<file path="src/rtl/lwe_pkg.sv">
// Shared constants and elaboration-time helpers for the LWE encryption datapath.
package lwe_pkg;

    localparam int PLAINTEXT_MODULUS  = 64;
    localparam int PLAINTEXT_WIDTH    = 6;
    localparam int CIPHERTEXT_MODULUS = 1024;
    localparam int CIPHERTEXT_WIDTH   = 21;
    localparam int DIMENSION          = 1;
    localparam int BIG_N              = 30;

    // Scale factor q/p that lifts the plaintext into the high bits of the b row.
    function automatic int lwe_delta(input int q, input int p);
        return q / p;
    endfunction

    // Ceiling log2; returns 0 for values of 0 or 1.
    function automatic int lwe_clog2(input int value);
        int result;
        result = 0;
        while ((1 << result) < value) begin
            result = result + 1;
        end
        return result;
    endfunction

endpackage

</file>
<file path="src/rtl/lwe_masked_sum.sv">
// Sum of the public-key entries selected by a mask, wrapping at the entry width.
// The operands are padded to a power of two and reduced by a balanced adder tree.
module lwe_masked_sum
    import lwe_pkg::*;
#(
    parameter int BIG_N            = lwe_pkg::BIG_N,
    parameter int CIPHERTEXT_WIDTH = lwe_pkg::CIPHERTEXT_WIDTH
) (
    input  logic [CIPHERTEXT_WIDTH-1:0] entries [BIG_N-1:0],
    input  logic [BIG_N-1:0]            mask,
    output logic [CIPHERTEXT_WIDTH-1:0] sum
);

    localparam int LEVELS = lwe_clog2(BIG_N);
    localparam int LEAVES = 1 << LEVELS;

    logic [CIPHERTEXT_WIDTH-1:0] leaf [LEAVES-1:0];
    logic [CIPHERTEXT_WIDTH-1:0] tree [LEVELS:0][LEAVES-1:0];

    // Unselected entries and the padding leaves contribute zero.
    for (genvar i = 0; i < LEAVES; i++) begin : g_leaf
        if (i < BIG_N) begin : g_entry
            assign leaf[i] = mask[i] ? entries[i] : '0;
        end else begin : g_pad
            assign leaf[i] = '0;
        end
    end

    // Pairwise reduction, one tree level per outer iteration; carries out of
    // the top bit are dropped so every addition wraps modulo 2^CIPHERTEXT_WIDTH.
    always_comb begin
        for (int l = 0; l <= LEVELS; l++) begin
            for (int j = 0; j < LEAVES; j++) begin
                tree[l][j] = '0;
            end
        end
        for (int j = 0; j < LEAVES; j++) begin
            tree[0][j] = leaf[j];
        end
        for (int l = 1; l <= LEVELS; l++) begin
            for (int j = 0; j < (LEAVES >> l); j++) begin
                tree[l][j] = tree[l-1][2*j] + tree[l-1][2*j+1];
            end
        end
    end

    assign sum = tree[LEVELS][0];

endmodule

</file>
<file path="src/rtl/lwe_encrypt.sv">
// Combinational ciphertext-component generator: masked sum of one public-key
// row, plus the scaled plaintext when the row is the final (b) row.
module lwe_encrypt
    import lwe_pkg::*;
#(
    parameter int PLAINTEXT_MODULUS  = lwe_pkg::PLAINTEXT_MODULUS,
    parameter int PLAINTEXT_WIDTH    = lwe_pkg::PLAINTEXT_WIDTH,
    parameter int CIPHERTEXT_MODULUS = lwe_pkg::CIPHERTEXT_MODULUS,
    parameter int CIPHERTEXT_WIDTH   = lwe_pkg::CIPHERTEXT_WIDTH,
    parameter int DIMENSION          = lwe_pkg::DIMENSION,
    parameter int BIG_N              = lwe_pkg::BIG_N
) (
    input  logic                        clk,
    input  logic                        rst_n,
    input  logic [PLAINTEXT_WIDTH-1:0]  plaintext,
    input  logic [CIPHERTEXT_WIDTH-1:0] publickey_row [BIG_N-1:0],
    input  logic [BIG_N-1:0]            noise_select,
    input  logic [DIMENSION:0]          row,
    output logic [CIPHERTEXT_WIDTH-1:0] ciphertext
);

    localparam int ROW_WIDTH = DIMENSION + 1;
    localparam logic [CIPHERTEXT_WIDTH-1:0] DELTA =
        CIPHERTEXT_WIDTH'(lwe_delta(CIPHERTEXT_MODULUS, PLAINTEXT_MODULUS));
    localparam logic [ROW_WIDTH-1:0] LAST_ROW = ROW_WIDTH'(DIMENSION);

    logic [CIPHERTEXT_WIDTH-1:0] masked_sum;
    logic [CIPHERTEXT_WIDTH-1:0] scaled_message;

    // The datapath holds no state; clk and rst_n are only present so the block
    // drops into a clocked controller. Folding them through a constant zero
    // keeps them off every output path, so an X on either cannot leak out.
    logic unused_ok;
    assign unused_ok = &{1'b0, clk, rst_n};

    lwe_masked_sum #(
        .BIG_N            (BIG_N),
        .CIPHERTEXT_WIDTH (CIPHERTEXT_WIDTH)
    ) u_masked_sum (
        .entries (publickey_row),
        .mask    (noise_select),
        .sum     (masked_sum)
    );

    // Only the exact last-row code carries the message; out-of-range codes
    // behave like an "a" row.
    always_comb begin
        scaled_message = '0;
        if (row == LAST_ROW) begin
            scaled_message = CIPHERTEXT_WIDTH'(plaintext) * DELTA;
        end
        ciphertext = masked_sum + scaled_message;
    end

endmodule

</file>
<file path="config.mk">
export PLATFORM = ihp-sg13g2
export DESIGN_NAME = lwe_encrypt
export DESIGN_NICKNAME = d
export VERILOG_FILES = /design/src/rtl/lwe_pkg.sv /design/src/rtl/lwe_masked_sum.sv /design/src/rtl/lwe_encrypt.sv
export SDC_FILE = /design/constraint.sdc
export NUM_CORES = 1
export LEC_CHECK = 0
export ABC_CLOCK_PERIOD_IN_PS = 4800
export BUFFER_PORTS_ARGS = -buffer_cell sg13g2_buf_2
export CAP_MARGIN = 20
export CORE_MARGIN = 24
export CORE_UTILIZATION = 50
export DETAILED_ROUTE_END_ITERATION = 10
export GPL_ROUTABILITY_DRIVEN = 0
export PLACE_DENSITY = 0.74
export SKIP_LAST_GASP = 1
export SYNTH_ARGS = -nofsm -noshare
export SYNTH_HDL_FRONTEND = slang
export SYNTH_SLANG_ARGS = --single-unit
</file>
<file path="constraint.sdc">
create_clock -name vclk -period 4.8
set_input_delay 0.24 -clock vclk [all_inputs]
set_output_delay 0.24 -clock vclk [all_outputs]
set_load 0.02 [all_outputs]
</file>
==> flow_summary.toml, run 1 <==
[routing]
vias = 28600
wl_um = 127000
drt_iter0_drc = 1948
drc_errors = 0
vias_per_cell = 5.83
drtPass1Iterations = 5
antenna_left = 0
wire_per_inst_um = 25.8

[timing]
finalSetupViolations = 1
fin_tns_setup_ns = -0.0289
tightestPinTransition_ns = 0.341
finalHoldViolCount = 0
slew_violations = 0
max_freq_mhz = 207
fin_crit_sh_pct = 101
rsz0062_at_grt = "yes"
slew_headroom_pct = 86.4
layout_setup_ws_ns = -0.0289
fin_crit_ns = 4.83
drv_fanout = 0

[hold_path]
min_from = "publickey_row[609]"
min_to = "ciphertext[0]"
min_path_cells = 6
min_path_type = "in2out"

[yosys]
yosysSeqAreaShare_pct = 0
synth_area_um2 = 42300
synth_area_per_cell_um2 = 10.5
synth_fp_nets = 4691
synth_common_cells = "899 x xnor2_1, 893 x nand2_1, 415 x o21ai_1"
yosys.area.top_type = "xnor2_1"
synth.top_cell.area_share_pct = 30.9
syn_inst = 4021
ys_types = 35
synth.most_common_cell = "xnor2_1"
synthTopCellsByArea = "xnor2_1 31%, nand2_1 15%, o21ai_1 8.9%"
yosysWarnings = 1

[worst_setup_path]
cp_slowest_cell = "or4_1"
cp_max_fo = 7
crit_arrival_ns = 4.59
cp_top_family = "compound AO/OA/AOI/OAI gates"
cpMostUsedCell = "o21ai_1"
crit_required_ns = 4.56
start_kind = "input port"
worstSetupPathType = "in2out"
cpPeakStageDelay_ns = 0.21
crit_buf_inv = 5
end_kind = "output port"

[placement]
placed_cell_area_um2 = 47300
port_buffers = 689
dpl.hpwl_um = 113000
dp_slack_ns = -0.134

[finish]
ff_latch_area_um2 = 0
drive_gt1_share_pct = 18.0
nFillCells = 5090
final_area_um2 = 49600
area_growth_pct = 17.3
final_util_pct = 59.4
n_antenna_cell = 0
multiInputGateArea_um2 = 39300
design.seq.count = 0
clock_buffers = 0
layout.nets = 5573

[floorplanning]
floorplan.initialDensity_pct = 50.7
dieArea_um2 = 115000
die_w_um = 339
coreArea_um2 = 83400
die_h_um = 339
rows = 76
nWellTaps = 0
io_pins = 691

[run_status]
violations = "negative setup slack"
status = "finished with violations"

[clock_tree]
hold_buffers = 0

[global_route]
grt_pass1_wl_um = 179000
antenna_found_initial = 0
overflow = 0
grt_use_total_pct = 13.2
grt_max_degree = 9
first_global_vias = 25800

[run]
cap_violations = 0
-- metrics by stage --
stage	hold slack, ns	cells
finish	1.01	4901
global route	1.06	4901
CTS	1.01	4684
detailed placement	1.01	4677
global placement	0.992	4677
floorplan	0.850	4021
-- timing repair --
| item | CTS | global route |
|---|---|---|
| endpoints found under the setup margin | 3 | 8 |
| setup buffers | 7 | 218 |
| resized for setup | 1 | 105 |
| pin swaps | 6 | 230 |
-- cells by family (layout without fill, tap and decap cells) --
kind of cell | after synthesis | count (layout) | synth area share (%)
mux | 3 | 3 | 0.129
compound gates | 803 | 803 | 18.6
buf+inv | 281 | 1161 | 7.54
simple gates | 1816 | 1816 | 35.3
xor+xnor | 1118 | 1118 | 38.4
-- routing by layer --
layer / global-route usage [%] / vias up / share of wire [%] / wire [µm]
Metal1: - / 14900 / - / -
Metal2: 33.9 / 12700 / 53 / 67100
Metal3: 19.8 / 912 / 41 / 51300
Metal4: 0.580 / 11 / 6.4 / 8150
Metal5: 0 / - / 0.085 / 107
-- placed cells by master (no fill, tap or decap), drive strengths merged --
cell type,count
nand3,49
o21ai,415
or2,138
nand3b,8
mux2,3
nand2,905
or3,25
buf,1092
xor2,219
xnor2,899
nor2b,55
nor3,26
and2,151
or4,5
a21oi,196
a22oi,95
nand4,102
nand2b,71
and4,13
inv,69
a21o,84
and3,14
a221oi,13
nor2,247
nor4,7
-- final cells by class --
type	count	share of cell area [%]
Multi-Input combinational cell	3740	79.2
Inverter	69	0.757
Timing Repair Buffer	1092	20.1
-- tightest hold or removal path: stages --
cell and delay [ns]:
buf_2 0.06, nand2_1 0.06, xnor2_1 0.11, xnor2_1 0.12, xnor2_1 0.08, buf_2 0.10
-- worst max-delay path by stage --
stage | from | to | depth (start not counted)
after global routing | noise_select[1] | ciphertext[20] | 31
final | noise_select[1] | ciphertext[20] | 31
after CTS | noise_select[14] | ciphertext[20] | 32
after floorplan | noise_select[1] | ciphertext[20] | 31
after global placement | noise_select[6] | ciphertext[20] | 29
after detailed placement | noise_select[6] | ciphertext[20] | 29
Power of run 1 is not shown: default switching activity piles up to over one toggle a cycle in this logic, so the estimate is an artifact.
==> inputs of run 2 (changes only) <==
--- a/config.mk
+++ b/config.mk
@@ -9,5 +9,4 @@
 export BUFFER_PORTS_ARGS = -buffer_cell sg13g2_buf_2
 export CAP_MARGIN = 20
-export CORE_MARGIN = 24
 export CORE_UTILIZATION = 50
 export DETAILED_ROUTE_END_ITERATION = 10
==> constraint.sdc (replaced) <==
create_clock -name vclk -period 4.8
set_input_delay 0.96 -clock vclk [all_inputs]
set_output_delay 0.96 -clock vclk [all_outputs]
set_load 0.02 [all_outputs]
==> run 2 against run 1 <==
The flow still finishes with violations (negative setup slack). Cell count is 29% higher. Critical path depth is 3 higher. Design area is 25% higher. Hold slack better by 1.6 ns. Worst setup slack worse by 1.6 ns. Non-clock buffer count is 1440 higher. Global-route usage is 3.2 points higher. Largest cell class unchanged.
==> flow_summary.toml, run 2 (synthesized netlist as in run 1, its figures left out) <==
[run_status]
status = "finished with violations"
violations = "negative setup slack"

[finish]
ff_latch_area_um2 = 0
final_cells = 6341
final_util_pct = 74.5
clock_buffers = 0
final_cell_mix = "1618 x buf_1, 899 x xnor2_1, 840 x nand2_1, 786 x buf_2, 415 x o21ai_1"
design.seq.count = 0
drive_gt1_share_pct = 16.6
layout.cells.most_common = "buf_1"
n_antenna_cell = 0
layout.nets = 7013
area_growth_pct = 47.1

[timing]
drv_fanout = 0
max_freq_mhz = 156
hold_slack_ns = 2.65
fin_crit_ns = 6.40
slew_headroom_pct = 85.8
slew_violations = 0
tightestPinTransition_ns = 0.357
layout_setup_ws_ns = -1.60
rsz0062_at_grt = "yes"
finalHoldViolCount = 0
fin_crit_sh_pct = 133
finalSetupViolations = 19

[run]
cap_violations = 0

[global_route]
first_global_vias = 31800
antenna_found_initial = 0
grt_max_degree = 9
grt_use_total_pct = 16.4
grt_pass1_wl_um = 209000
overflow = 0

[worst_setup_path]
cp_max_fo = 4
cpPeakStageDelay_ns = 0.28
worstSetupPathType = "in2out"
start_kind = "input port"
end_kind = "output port"
cp_slowest_cell = "o21ai_1"
crit_arrival_ns = 5.44
crit_required_ns = 3.84
cpMostUsedCell = "buf_1"

[routing]
vias = 35200
wire_per_inst_um = 22.8
vias_per_cell = 5.56
wl_metal3_um = 53600
drt-metal2-wl_um = 73000
drc_errors = 0
route.metal4.wl_um = 17900
drtPass1Iterations = 5
wl_um = 145000
drt_iter0_drc = 2539
antenna_left = 0

[floorplanning]
nWellTaps = 0
rows = 76
die_h_um = 326
floorplan.initialDensity_pct = 50.7
coreArea_um2 = 83400
die_w_um = 326
io_pins = 691
dieArea_um2 = 106000

[placement]
port_buffers = 689
dpl.hpwl_um = 120000
dp_slack_ns = -1.46
dpl.cell_count = 6103

[hold_path]
min_path_type = "in2out"
min_path_cells = 9

[clock_tree]
hold_buffers = 0
run 2: cell count changes in the layout (fill, tap and decap cells not counted), sizes merged:
cell | before | now
buf | 1092 | 2532
run 2: through the flow:
step | setup TNS, ns | instance area, µm²
3_3_place_gp | -12.40 | 58300
3_5_place_dp | -14.43 | 58300
2_1_floorplan | -5.56 | 42500
5_1_grt | -27.52 | 62200
4_1_cts | -12.89 | 61200
6_report | -21.24 | 62200
run 2: final cells by class:
cell class         count  area [µm²]
multi-input cells   3740       39600
repair buffers      2532       22200
fillers             4170       21300
inverters             69         376
run 2: worst max-delay path: cells and delay by family:
family | cells | cell delay (ns)
buffers and inverters | 10 | 0.90
xor gates and xnor gates | 3 | 0.40
AOI/OAI and AO/OA | 9 | 1.39
and+or+nand+nor | 12 | 1.77
run 2: worst paths after layout:
path | start | end | slack (ns)
setup / recovery | noise_select[17] | ciphertext[20] | -1.60
hold / removal | publickey_row[609] | ciphertext[0] | 2.65
run 2: repair_timing:
action	4_1_cts	5_1_grt
endpoints found under the setup margin	17	19
pin swaps	219	120
setup buffers	167	85
gates resized for setup	213	78
run 2: metal layers:
layer | up-vias | GRT usage [%] | part of all wire (%)
Metal5 | - | 0 | 0.15
Metal4 | 32 | 2.72 | 12
Metal3 | 2012 | 22.6 | 37
Metal2 | 15400 | 42.6 | 50
Metal1 | 17800 | - | -
Power of run 2 is left out for the same reason.
==> inputs of run 3 (changes only) <==
Settings changed: CORE_UTILIZATION 50 to 45, PLACE_DENSITY 0.74 to 0.68.
==> run 3 against run 2 <==
Wire length fell by 4.5%. Critical path type unchanged. Non-clock buffer count fell by 26. The run still ends with negative setup slack unresolved. Sequential cell count did not move.
==> flow_summary.toml, run 3 (synthesized netlist as in run 1, its figures left out) <==
[routing]
vias_per_cell = 5.35
drt_iter0_drc = 2092
drc_errors = 0
antenna_left = 0
wire_per_inst_um = 21.9
vias = 33800
drtPass1Iterations = 5
wl_um = 138000

[floorplanning]
dieArea_um2 = 117000
io_pins = 691
rows = 80
die_h_um = 341
floorplan.initialDensity_pct = 45.7
die_w_um = 341
nWellTaps = 0
coreArea_um2 = 92500

[finish]
clock_buffers = 0
ff_latch_area_um2 = 0
multiInputGateArea_um2 = 39300
area_growth_pct = 43.8
drive_gt1_share_pct = 15.6
n_antenna_cell = 0
final_cell_mix = "1604 x buf_1, 899 x xnor2_1, 868 x nand2_1, 808 x buf_2, 415 x o21ai_1"
final_util_pct = 65.7
design.seq.count = 0
layout.nets = 6987
layout.cells.most_common = "buf_1"
nFillCells = 5408

[timing]
max_freq_mhz = 158
layout_setup_ws_ns = -1.54
drv_fanout = 0
rsz0062_at_grt = "yes"
fin_crit_ns = 6.34
finalSetupViolations = 18
fin_crit_sh_pct = 132
slew_headroom_pct = 85.4
finalHoldViolCount = 0
tightestPinTransition_ns = 0.365
slew_violations = 0

[worst_setup_path]
cp_slowest_cell = "or4_1"
worstSetupPathType = "in2out"
cpPeakStageDelay_ns = 0.21
crit_arrival_ns = 5.38
cp_max_fo = 4
start_kind = "input port"
end_kind = "output port"
crit_required_ns = 3.84

[run]
cap_violations = 0

[placement]
port_buffers = 689
dpl.hpwl_um = 123000

[global_route]
grt_max_degree = 9
overflow = 0
first_global_vias = 31300
antenna_found_initial = 0
grt_use_total_pct = 14.7
grt_pass1_wl_um = 205000

[hold_path]
min_path_type = "in2out"

[clock_tree]
hold_buffers = 0

[run_status]
violations = "negative setup slack"
status = "finished with violations"
## run 3: changes by cell type in the layout (fill, tap and decap cells not counted), moves of 5 or more
cell | previous run | this run
nor2_1 | 234 | 239
buf_2 | 786 | 808
buf_1 | 1618 | 1604
buf_16 | 24 | 8
buf_4 | 24 | 33
a21oi_2 | 33 | 22
nand2_2 | 65 | 37
buf_8 | 80 | 53
nor2_2 | 13 | 8
a21oi_1 | 163 | 174
nand2_1 | 840 | 868
## run 3: worst paths after layout
kind / from / to / slack, ns / depth (start not counted)
hold / removal: publickey_row[609] / ciphertext[0] / 2.58 / 9
setup / recovery: noise_select[7] / ciphertext[19] / -1.54 / 37
## run 3: critical path: cells and delay by family
kind	cells	cell delay [ns]
AO/OA/AOI/OAI	12	1.43
XOR/XNOR	7	1.03
buffers and inverters	11	0.94
AND/OR/NAND/NOR	7	1.03
## run 3: repair_timing
item,4_1_cts,5_1_grt
gates resized for setup,66,71
pin swaps,83,149
setup endpoints to repair,17,19
setup buffers,137,75
## run 3: layout make-up
class              count  share of cell area [%]
multi-input cells   3740                    64.7
repair buffers      2506                    34.7
inverters             69                   0.618
## run 3: through the flow
step	cells	area (µm²)	hold slack (ns)	setup slack, ns	setup TNS, ns
after floorplan	4021	42500	2.29	-0.876	-5.56
after global placement	6139	58700	2.51	-1.38	-12.37
after detailed placement	6140	58700	2.55	-1.78	-16.85
after CTS	6271	60100	2.55	-1.41	-16.14
after global routing	6315	60800	2.62	-1.89	-23.74
final	6315	60800	2.58	-1.54	-17.56
## run 3: routing by layer
metal	track usage (%)	routed length, µm	share of wire (%)	vias to the layer above
Metal1	-	-	-	17800
Metal2	38.3	72600	53	14700
Metal3	21.3	54300	39	1333
Metal4	0.967	11200	8.1	16
Metal5	0	90	0.065	-
Power of run 3 is left out for the same reason.
